## config.mk

```make
export PLATFORM = asap7
export DESIGN_NAME = intr_controller
export DESIGN_NICKNAME = d
export VERILOG_FILES = /design/src/rtl/intr_defs.sv /design/src/rtl/intr_prio_enc.sv /design/src/rtl/intr_controller.sv
export SDC_FILE = /design/constraint.sdc
export NUM_CORES = 1
export LEC_CHECK = 0
export BUFFER_PORTS_ARGS = -buffer_cell BUFx2_ASAP7_75t_R
export CAP_MARGIN = 10
export CELL_PAD_IN_SITES_DETAIL_PLACEMENT = 0
export CELL_PAD_IN_SITES_GLOBAL_PLACEMENT = 1
export CORE_MARGIN = 1
export CORE_UTILIZATION = 39
export CORNER = TC
export DETAILED_ROUTE_END_ITERATION = 12
export PLACE_DENSITY_LB_ADDON = 0.1
export REMOVE_ABC_BUFFERS = 1
export SYNTH_ARGS = -nofsm -noshare
export SYNTH_HDL_FRONTEND = slang
export SYNTH_SLANG_ARGS = --single-unit
```

## constraint.sdc

```tcl
# times in ps, capacitances in fF
create_clock -name clk -period 320 [get_ports clk]
set_input_delay 32 -clock clk [delete_from_list [all_inputs] [get_ports clk]]
set_output_delay 32 -clock clk [all_outputs]
set_load 5 [all_outputs]
```

## src/rtl/intr_defs.sv

```systemverilog
// Shared definitions for the vectored interrupt controller:
// FSM state encoding and supported channel-count range.
package intr_defs;

  localparam int N_INTR_MIN = 2;
  localparam int N_INTR_MAX = 32;

  typedef enum logic {
    IDLE    = 1'b0,
    PRESENT = 1'b1
  } state_t;

endpackage

```

## src/rtl/intr_prio_enc.sv

```systemverilog
// Lowest-set-bit priority encoder: one-hot (-x & x), index, valid.
// Ports: x in W; onehot out W; idx out IW; valid out 1.
module intr_prio_enc #(
  parameter  int W  = 8,
  localparam int IW = (W > 1) ? $clog2(W) : 1
) (
  input  logic [W-1:0]  x,
  output logic [W-1:0]  onehot,
  output logic [IW-1:0] idx,
  output logic          valid
);

  assign onehot = x & (~x + W'(1));
  assign valid  = |x;

  always_comb begin
    idx = '0;
    for (int i = 0; i < W; i++) begin
      if (onehot[i]) idx = idx | IW'(i);
    end
  end

endmodule

```

## src/rtl/intr_controller.sv

```systemverilog
// Vectored, nesting interrupt controller with req/ack handshake.
// Ports: clk, reset(n); intr_in/intr_en/cpu_ack/eoi in; irq/vec/pending/in_service out.
module intr_controller
  import intr_defs::*;
#(
  parameter  int                N_INTR    = 8,
  parameter  logic [N_INTR-1:0] EDGE_MASK = {N_INTR{1'b1}},
  localparam int                VEC_W     = $clog2(N_INTR)
) (
  input  logic              clk,
  input  logic              reset,
  input  logic [N_INTR-1:0] intr_in,
  input  logic [N_INTR-1:0] intr_en,
  input  logic              cpu_ack,
  input  logic              eoi,
  output logic              irq,
  output logic [VEC_W-1:0]  vec,
  output logic [N_INTR-1:0] pending,
  output logic [N_INTR-1:0] in_service
);

  if (N_INTR < N_INTR_MIN || N_INTR > N_INTR_MAX) begin : g_bad_n
    $error("intr_controller: N_INTR out of range");
  end

  state_t            state;
  logic [N_INTR-1:0] prev;
  logic [N_INTR-1:0] vec_oh;

  logic [N_INTR-1:0] set_v;
  logic [N_INTR-1:0] pend_nxt;
  logic [N_INTR-1:0] isr_nxt;
  logic              accept;

  logic [N_INTR-1:0] cand_oh;
  logic [VEC_W-1:0]  cand_idx;
  logic              cand_valid;
  logic              cand_ok;

  logic [N_INTR-1:0] isr_oh;
  logic [VEC_W-1:0]  isr_idx;
  logic              isr_valid;

  assign set_v = (EDGE_MASK & intr_in & ~prev)
               | (~EDGE_MASK & intr_in);

  assign accept = (state == PRESENT) && cpu_ack;

  // Set wins over the acceptance clear.
  assign pend_nxt = (pending & ~(accept ? vec_oh : '0))
                  | set_v;

  // EOI acts on the pre-update innermost level.
  assign isr_nxt = (in_service & ~(eoi ? isr_oh : '0))
                 | (accept ? vec_oh : '0);

  intr_prio_enc #(.W(N_INTR)) u_cand (
    .x      (pending & intr_en),
    .onehot (cand_oh),
    .idx    (cand_idx),
    .valid  (cand_valid)
  );

  intr_prio_enc #(.W(N_INTR)) u_level (
    .x      (in_service),
    .onehot (isr_oh),
    .idx    (isr_idx),
    .valid  (isr_valid)
  );

  // Lowest enabled pending bit is the only one that can
  // beat the current level; if it can't, nothing can.
  assign cand_ok = cand_valid
                && (!isr_valid || cand_idx < isr_idx);

  always_ff @(posedge clk) begin
    if (!reset) begin
      state      <= IDLE;
      prev       <= '0;
      pending    <= '0;
      in_service <= '0;
      irq        <= 1'b0;
      vec        <= '0;
      vec_oh     <= '0;
    end else begin
      prev       <= intr_in;
      pending    <= pend_nxt;
      in_service <= isr_nxt;
      unique case (state)
        IDLE: begin
          if (cand_ok) begin
            state  <= PRESENT;
            irq    <= 1'b1;
            vec    <= cand_idx;
            vec_oh <= cand_oh;
          end
        end
        PRESENT: begin
          if (cpu_ack) begin
            state <= IDLE;
            irq   <= 1'b0;
          end
        end
      endcase
    end
  end

endmodule

```

==> results.toml, run 1 <==
[status]
status = "completed"

[power_and_ir_drop]
power_mw = 0.297
p_seq_frac = 0.505
clock_power_share = 0.230
p_leak_nw = 30.5
internal_power_mw = 0.207
swShare = 0.304
pwr-share-comb = 0.265
peakVddDrop_uv = 2230
p_per_area_nw_per_um2 = 8930
power_switching_mw = 0.0904

[setup_path]
start_kind = "flip-flop"
ff2ff_path_depth = 8
crit_arrival_ps = 358
timing.rr.end = "vec_oh[7]$_SDFFE_PN0P_"
critPathKind = "flip-flop to flip-flop"
cp-end-kind = "flip-flop"
reg2reg_from = "pending[0]$_SDFF_PN0_"
crit_required_ps = 361
r2r_slack_ps = 3
path_max_fanout = 9

[min_path]
hold_start = "cpu_ack"
hold_path_class = "input port to flip-flop"
whs_endpoint = "state$_SDFF_PN0_"
min_path_cells = 3

[sta]
fin_crit_sh = 0.991
min_period_ps = 317
drv_slew = 0
max_freq_ghz = 3.15
setup_tns_ps = 0
hold_slack_ps = 4.91
tightest_slew_ps = 116
setup_viol = 0
fin_skew_ps = 4.59
rsz0062_at_grt = "yes"
slew_headroom = 0.637
layout_setup_ws_ps = 2.84
hold_violations = 0

[synthesis]
synth_seq_cells = 37
yosysSeqAreaShare = 0.403
yosys_warnings = 1
syn_inst = 213
syn_area_per_cell_um2 = 0.126
synth_area_um2 = 26.8
synth.distinct_cells = 28

[clock_network]
h-tree-depth = 2
cts_tree = "done"
clk_pin_slew_worst_paths_ps = 32
postCtsSetupRepairBufs = 0
cts_buffer_depth = 2
cts.sink_count = 37
insertion_delay_ps = 53
cts_made_buffers = 5
root_buffer = "BUFx2"

[die]
die_w_um = 10.3
dieArea_um2 = 106
core.rowCount = 30
start_util = 0.402
core-area_um2 = 66.5
die_h_um = 10.3
ios = 40

[finish]
fin_nets = 295
nFillCells = 379
final_cells = 335
multi_input_area_um2 = 13.6
drive_gt1_frac = 0.455
final_cell_mix = "BUFx2 (53), DFFHQNx1 (37), INVx1 (30), AO21x1 (27), AND2x2 (25)"
area_growth_pct = 24.4
seq_area_um2 = 10.8
diodes = 0
final_common_cell = "BUFx2"

[placed_design]
dp_cells = 320
gp_congestion = 0.511
pre_cts_slack_ps = 3.95
numPortBuffers = 39
dp.final_hpwl_um = 407

[routing]
vias_per_cell = 5.98
wl_per_cell_um = 1.57
ant_nets = 0
drt-initial-drc-count = 59
routed_wl_um = 526
drcViolationCount = 0
drtPass1Iterations = 3
vias = 2003

[global_route]
grt.overflow.total = 0
grt_pass1_wl_um = 856
grt_pass1_vias = 1920
grt_max_degree = 35
gr-usage-all-layers = 0.0624

[run]
max-cap-violations = 0
-- worst max path at each step --
stage,start,cells after the start,endpoint
after floorplan,in_service[6]$_SDFF_PN0_,7,vec[0]$_SDFFE_PN0P_
after global placement,pending[0]$_SDFF_PN0_,8,vec[2]$_SDFFE_PN0P_
after detailed placement,pending[0]$_SDFF_PN0_,8,vec_oh[7]$_SDFFE_PN0P_
after CTS,pending[0]$_SDFF_PN0_,8,vec_oh[7]$_SDFFE_PN0P_
after global routing,pending[0]$_SDFF_PN0_,8,vec_oh[6]$_SDFFE_PN0P_
final,pending[0]$_SDFF_PN0_,8,vec_oh[7]$_SDFFE_PN0P_
-- per-stage QoR --
step	area, µm²	util
2_1_floorplan	26.0	-
3_3_place_gp	32.1	0.484
3_5_place_dp	32.1	0.484
4_1_cts	33.3	0.501
5_1_grt	33.3	0.501
6_report	33.3	0.501
-- registers in the layout, indices dropped and copies added (netlist names) --
| register | flops |
|---|---|
| prev | 8 |
| pending | 8 |
| vec | 3 |
| vec_oh | 8 |
| in_service | 8 |
| irq | 1 |
| state | 1 |
-- final cells by class --
cell class / count / area share
clock buffers: 7 / 0.0166
inverters: 34 / 0.0473
multi-input cells: 133 / 0.408
flip-flops and latches: 37 / 0.324
well taps: 60 / 0.0526
repair buffers: 64 / 0.151
-- power by group through the flow --
stage	sequential, mW	clock [mW]	combinational [mW]
after floorplan	0.156	0	0.0522
after global placement	0.156	0	0.0778
after detailed placement	0.156	0	0.0778
after CTS	0.150	0.0698	0.0795
after global routing	0.151	0.0737	0.0827
final	0.150	0.0683	0.0789
-- cells in the mapped netlist --
| library cell | number | area share |
|---|---|---|
| OR2x2 | 2 | 0.0065 |
| OAI22x1 | 4 | 0.022 |
| AO211x2 | 3 | 0.026 |
| AO222x2 | 1 | 0.0065 |
| AND5x1 | 5 | 0.022 |
| OR3x1 | 1 | 0.0033 |
| OA222x2 | 1 | 0.0065 |
| OA33x2 | 1 | 0.0054 |
| AO21x1 | 27 | 0.088 |
| INVx2 | 2 | 0.0044 |
| OAI21x1 | 1 | 0.0044 |
| AOI21x1 | 5 | 0.022 |
| AO22x1 | 4 | 0.020 |
| OA21x2 | 11 | 0.042 |
| INVx3 | 2 | 0.0054 |
| DFFHQNx1 | 37 | 0.40 |
| AO221x2 | 1 | 0.0060 |
| AND4x1 | 8 | 0.031 |
| BUFx6f | 2 | 0.011 |
| NOR2x1 | 12 | 0.039 |
| NAND2x1 | 7 | 0.023 |
| AND3x1 | 8 | 0.026 |
| AO33x2 | 1 | 0.0054 |
| AO32x1 | 1 | 0.0044 |
| OA211x2 | 4 | 0.017 |
| INVx1 | 30 | 0.049 |
| BUFx2 | 7 | 0.019 |
| AND2x2 | 25 | 0.082 |
-- what timing repair did --
action,4_1_cts,5_1_grt
endpoints found under the setup margin,0,8
hold endpoints to repair,8,0
hold buffers,8,0
gates resized for setup,0,0
-- critical path, stage by stage (launching register included) --
cell and delay (ps):
DFFHQNx1 62, INVx2 15, AO222x2 42, OA33x2 39, AO33x2 40, AO221x2 40, NAND2x1 21, BUFx6f 27
AO21x1 19
-- per-layer routing --
layer / vias to the layer above / track usage / share of wire / wire length, µm
M7: - / 0 / 0 / 0
M6: 0 / 0 / 0 / 0
M5: 0 / 0.0218 / 0.034 / 18
M4: 23 / 0.0254 / 0.070 / 37
M3: 82 / 0.116 / 0.44 / 234
M2: 1044 / 0.142 / 0.45 / 235
M1: 854 / - / - / -
-- kinds of logic (layout without fill, tap and decap cells) --
group	after synthesis	after routing	synth area share
buf+inv	43	105	0.0888
simple gates	68	68	0.232
flops	37	37	0.403
compound gates	65	65	0.276
(Power assumes the default switching activity.)
==> inputs of run 2 (changes only) <==
--- a/config.mk
+++ b/config.mk
@@ -5,6 +5,7 @@
 export SDC_FILE = /design/constraint.sdc
 export NUM_CORES = 1
 export LEC_CHECK = 0
+export ABC_CLOCK_PERIOD_IN_PS = 320
 export BUFFER_PORTS_ARGS = -buffer_cell BUFx2_ASAP7_75t_R
 export CAP_MARGIN = 10
 export CELL_PAD_IN_SITES_DETAIL_PLACEMENT = 0
@@ -14,7 +15,6 @@
 export CORNER = TC
 export DETAILED_ROUTE_END_ITERATION = 12
 export PLACE_DENSITY_LB_ADDON = 0.1
-export REMOVE_ABC_BUFFERS = 1
 export SYNTH_ARGS = -nofsm -noshare
 export SYNTH_HDL_FRONTEND = slang
 export SYNTH_SLANG_ARGS = --single-unit
==> run 2 against run 1 <==
  * The run now ends with setup timing unresolved
  * Die area unchanged
  * Non-clock buffer count unchanged
  * Critical path type unchanged
  * Wire length up 4.2%
  * Worst setup slack worse by 4.8 ps
  * Largest power group unchanged
  * Core utilization up 0.68 points
  * Sequential share of layout area down 0.43 points
  * Global-route usage up 0.13 points
  * Via count up 2.5%
  * Clock-buffer cell count up 1
==> results.toml, run 2 (synthesis gave the netlist of run 1 again) <==
[routing]
drcViolationCount = 0
m2_length_um = 229
wl_m4_um = 42
vias_per_cell = 6.09
ant_nets = 0
vias = 2053
routed_wl_um = 548
dr_wl_m3_um = 256
wl_per_cell_um = 1.63
drt-initial-drc-count = 44
drtPass1Iterations = 3

[power_and_ir_drop]
internal_power_mw = 0.226
pwr-share-comb = 0.247
p_per_area_nw_per_um2 = 9460
p_leak_nw = 31.2
peakVddDrop_uv = 2800
power_switching_mw = 0.0930
clock_power_share = 0.282
p_seq_frac = 0.471
swShare = 0.291

[status]
status = "finished, violations left"
violations = "setup timing"

[clock_network]
cts_tree = "done"
postCtsSetupRepairBufs = 0
cts_made_buffers = 5
root_buffer = "BUFx2"
cts.sink_count = 37
cts_buffer_depth = 2
h-tree-depth = 2
clk_pin_slew_worst_paths_ps = 34
insertion_delay_ps = 53

[sta]
slew_headroom = 0.490
fin_crit_sh = 1.01
drv_slew = 0
tightest_slew_ps = 163
min_period_ps = 322
hold_violations = 0
fin_skew_ps = 4.71
layout_setup_ws_ps = -1.98
max_freq_ghz = 3.11
setup_tns_ps = -3.07
setup_viol = 3
rsz0062_at_grt = "yes"

[run]
max-cap-violations = 0

[global_route]
grt.overflow.total = 0
grt_max_degree = 22
gr-usage-all-layers = 0.0637
grt_pass1_vias = 1989
grt_pass1_wl_um = 880

[die]
die_w_um = 10.3
ios = 40
die_h_um = 10.3
start_util = 0.402
dieArea_um2 = 106
core-area_um2 = 66.5
core.rowCount = 30

[finish]
nFillCells = 384
final_common_cell = "BUFx2"
final_cell_mix = "BUFx2 (53), DFFHQNx1 (37), INVx1 (29), AO21x1 (27), AND2x2 (25)"
diodes = 0
postLayoutCellArea_um2 = 33.7
fin_nets = 296
area_growth_pct = 26.1
drive_gt1_frac = 0.462

[setup_path]
start_kind = "flip-flop"
cp_top_family = "compound AO/OA/AOI/OAI gates"
crit_required_ps = 372
critPathKind = "flip-flop to flip-flop"
slowest_delay_ps = 66
path_buf_inv = 2
crit_arrival_ps = 374
path_cells = "INVx3 -> AO222x2 -> OA33x2 -> AO33x2 -> AO221x2 -> BUFx3 -> AND5x1 -> AO21x1"
crit_slowest_cell = "DFFHQNx1"
cp-end-kind = "flip-flop"
path_max_fanout = 5

[placed_design]
gp_congestion = 0.515
post_dp_cell_area_um2 = 32.1
dp.final_hpwl_um = 415
pre_cts_slack_ps = -1.03
numPortBuffers = 39

[min_path]
hold_path_class = "input port to flip-flop"

[synthesis]
synthesis.nets = 233
-- run 2: cell types whose count changed in the layout (fill, tap and decap cells not counted) --
cell	previous run	this run
BUFx4f	1	0
INVx1	30	29
BUFx10	0	2
NAND2x2	0	1
INVx2	2	3
-- run 2: final cells by class --
cell class | instances | area [µm²] | share of cell area
well taps | 60 | 1.75 | 0.0519
repair buffers | 64 | 5.03 | 0.149
flip-flops and latches | 37 | 10.8 | 0.320
multi-input cells | 134 | 13.7 | 0.407
inverters | 34 | 1.59 | 0.0471
clock buffers | 8 | 0.846 | 0.0251
-- run 2: final timing paths --
kind / endpoint / depth (start not counted) / slack (ps) / from
min: state$_SDFF_PN0_ / 3 / 4 / cpu_ack
max: vec_oh[3]$_SDFFE_PN0P_ / 8 / -2 / pending[1]$_SDFF_PN0_
min reg2reg: pending[4]$_SDFF_PN0_ / 2 / 67 / prev[4]$_SDFF_PN0_
max reg2reg: vec_oh[3]$_SDFFE_PN0P_ / 8 / -2 / pending[1]$_SDFF_PN0_
-- run 2: repair_timing --
action | CTS | global route
resized for setup | 0 | 2
pin swaps | 0 | 4
gates cloned | 0 | 1
setup endpoints to repair | 3 | 10
hold buffers | 8 | 0
hold endpoints to repair | 8 | 0
-- run 2: per-stage QoR --
stage | hold slack [ps] | power (mW) | std cells | util
floorplan | 39.0 | 0.214 | 213 | -
global placement | 57.2 | 0.231 | 320 | 0.483
detailed placement | 57.3 | 0.232 | 320 | 0.483
CTS | 2.67 | 0.319 | 336 | 0.504
global route | 1.50 | 0.329 | 337 | 0.507
finish | 3.83 | 0.319 | 337 | 0.507
-- run 2: worst min-delay path, stage by stage --
cell,delay [ps]
BUFx2,15
OR2x2,18
AOI21x1,9
-- run 2: power by group through the flow --
stage,sequential [mW],combinational (mW),clock [mW]
after floorplan,0.155,0.0583,0
after global placement,0.156,0.0753,0
after detailed placement,0.156,0.0756,0
after CTS,0.150,0.0773,0.0916
after global routing,0.151,0.0826,0.0957
final,0.150,0.0790,0.0900
-- run 2: routing by layer --
layer | vias up | GRT usage | share of wire
M7 | - | 0 | 0
M6 | 0 | 0 | 0
M5 | 0 | 0.0230 | 0.035
M3 | 94 | 0.121 | 0.47
M2 | 1080 | 0.139 | 0.42
M1 | 858 | - | -
M4 | 21 | 0.0288 | 0.077
==> inputs of run 3 (changes only) <==
--- a/config.mk
+++ b/config.mk
@@ -5,13 +5,13 @@
 export SDC_FILE = /design/constraint.sdc
 export NUM_CORES = 1
 export LEC_CHECK = 0
-export ABC_CLOCK_PERIOD_IN_PS = 320
+export ABC_CLOCK_PERIOD_IN_PS = 400
 export BUFFER_PORTS_ARGS = -buffer_cell BUFx2_ASAP7_75t_R
 export CAP_MARGIN = 10
 export CELL_PAD_IN_SITES_DETAIL_PLACEMENT = 0
 export CELL_PAD_IN_SITES_GLOBAL_PLACEMENT = 1
 export CORE_MARGIN = 1
-export CORE_UTILIZATION = 39
+export CORE_UTILIZATION = 46
 export CORNER = TC
 export DETAILED_ROUTE_END_ITERATION = 12
 export PLACE_DENSITY_LB_ADDON = 0.1
==> constraint.sdc (replaced) <==
# times in ps, capacitances in fF
create_clock -name clk -period 400 [get_ports clk]
set_input_delay 40 -clock clk [delete_from_list [all_inputs] [get_ports clk]]
set_output_delay 40 -clock clk [all_outputs]
set_load 5 [all_outputs]
==> run 3 against run 2 <==
  * Clock skew up 0.35 ps
  * Total power fell by 22%
  * The run now ends clean
  * Critical path depth is the same
  * Largest cell class unchanged
  * Highest routed layer unchanged
==> results.toml, run 3 (synthesis gave the netlist of run 1 again) <==
[status]
status = "completed"

[sta]
setup_tns_ps = 0
fin_skew_ps = 5.06
hold_violations = 0
layout_setup_ws_ps = 54.1
slew_headroom = 0.474
setup_viol = 0
hold_slack_ps = 12.3
rsz0062_at_grt = "no"
drv_slew = 0
fin_crit_sh = 0.865
max_freq_ghz = 2.89
tightest_slew_ps = 168
min_period_ps = 346

[global_route]
grt_max_degree = 35
globalRoutem4Util = 0.0353
grt_use_m2 = 0.167
grt.overflow.total = 0
grt_pass1_wl_um = 821
top_usage_layer = "M2"
gr-usage-all-layers = 0.0713
grt_util_m3 = 0.125
grt_pass1_vias = 1828

[power_and_ir_drop]
peakVddDrop_uv = 1530
p_per_area_nw_per_um2 = 7780
p_leak_nw = 28.7
power_switching_mw = 0.0727
swShare = 0.291
power_mw = 0.250
pwr-share-comb = 0.232
p_seq_frac = 0.480
internal_power_mw = 0.177
clock_power_share = 0.288

[finish]
fin_nets = 282
finish.utilization = 0.583
final_common_cell = "BUFx2"
final_cells = 317
drive_gt1_frac = 0.430
postLayoutCellArea_um2 = 32.1
area_growth_pct = 20.2
diodes = 0
final_cell_mix = "BUFx2 (53), DFFHQNx1 (37), INVx1 (30), AO21x1 (27), AND2x2 (25)"

[die]
core.rowCount = 27
die_h_um = 9.63
start_util = 0.485
die_w_um = 9.63
dieArea_um2 = 92.7
core-area_um2 = 55.1
ios = 40

[min_path]
hold_path_class = "input port to flip-flop"

[routing]
drcViolationCount = 0
vias_per_cell = 6.30
wl_per_cell_um = 1.60
vias = 1998
drtPass1Iterations = 4
drt-initial-drc-count = 28
ant_nets = 0
routed_wl_um = 508

[clock_network]
insertion_delay_ps = 53
cts_made_buffers = 5
clk_pin_slew_worst_paths_ps = 34
cts_tree = "done"
root_buffer = "BUFx2"
cts_buffer_depth = 2
postCtsSetupRepairBufs = 0
cts.sink_count = 37
cts_resized = 0
h-tree-depth = 2
cts_hold_buf = 0

[placed_design]
numPortBuffers = 39
post_dp_cell_area_um2 = 30.7
pre_cts_slack_ps = 53.1
gp_congestion = 0.502
dp.final_hpwl_um = 384
dp_cells = 301

[setup_path]
r2r_slack_ps = 54
reg2reg_from = "pending[1]$_SDFF_PN0_"
timing.rr.end = "vec[2]$_SDFFE_PN0P_"
crit_required_ps = 442
crit_arrival_ps = 388
start_kind = "flip-flop"
critPathLaunch = "pending[1]$_SDFF_PN0_"
slowest_delay_ps = 65
critPathCapture = "vec[2]$_SDFFE_PN0P_"
path_depth = 8
critPathKind = "flip-flop to flip-flop"
path_buf_inv = 2
crit_slowest_cell = "DFFHQNx1"
path_cells = "INVx3 -> AO222x2 -> OA33x2 -> AO33x2 -> AO221x2 -> NAND2x1 -> BUFx3 -> AO21x1"
cp-end-kind = "flip-flop"
ff2ff_path_depth = 8
cp_top_family = "compound AO/OA/AOI/OAI gates"
path_max_fanout = 10

[run]
max-cap-violations = 0

[synthesis]
synthesis.nets = 233
## run 3: how the worst min path moves through the flow
stage | depth (start not counted) | from | end | slack (ps)
2_1_floorplan | 1 | intr_in[0] | prev[0]$_SDFF_PN0_ | 47
3_3_place_gp | 2 | intr_in[3] | prev[3]$_SDFF_PN0_ | 65
3_5_place_dp | 2 | intr_in[3] | prev[3]$_SDFF_PN0_ | 65
4_1_cts | 2 | intr_in[3] | prev[3]$_SDFF_PN0_ | 2
5_1_grt | 3 | cpu_ack | state$_SDFF_PN0_ | 9
6_report | 3 | cpu_ack | state$_SDFF_PN0_ | 12
## run 3: layout make-up
cell class	count	area [µm²]
clock buffer	8	0.846
fill	311	23.0
multi-input combinational	133	13.6
tap	54	1.57
sequential	37	10.8
inverter	34	1.57
timing repair buffer	51	3.78
## run 3: power groups by stage
stage	combinational, mW	clock [mW]	sequential [mW]
final	0.0580	0.0721	0.120
after floorplan	0.0463	0	0.124
after global routing	0.0606	0.0762	0.120
after global placement	0.0568	0	0.125
after detailed placement	0.0569	0	0.125
after CTS	0.0570	0.0728	0.120
## run 3: metal layers
layer,wire length [µm],share of wire,vias up
M7,0,0,-
M6,0,0,0
M5,20,0.039,0
M4,57,0.11,29
M3,218,0.43,117
M2,211,0.42,1023
M1,-,-,829
## run 3: worst min-delay path: cells and delay by family
kind	cells	cell delay, ps
AOI/OAI and AO/OA	1	9
buffers and inverters	1	15
and+or+nand+nor	1	18
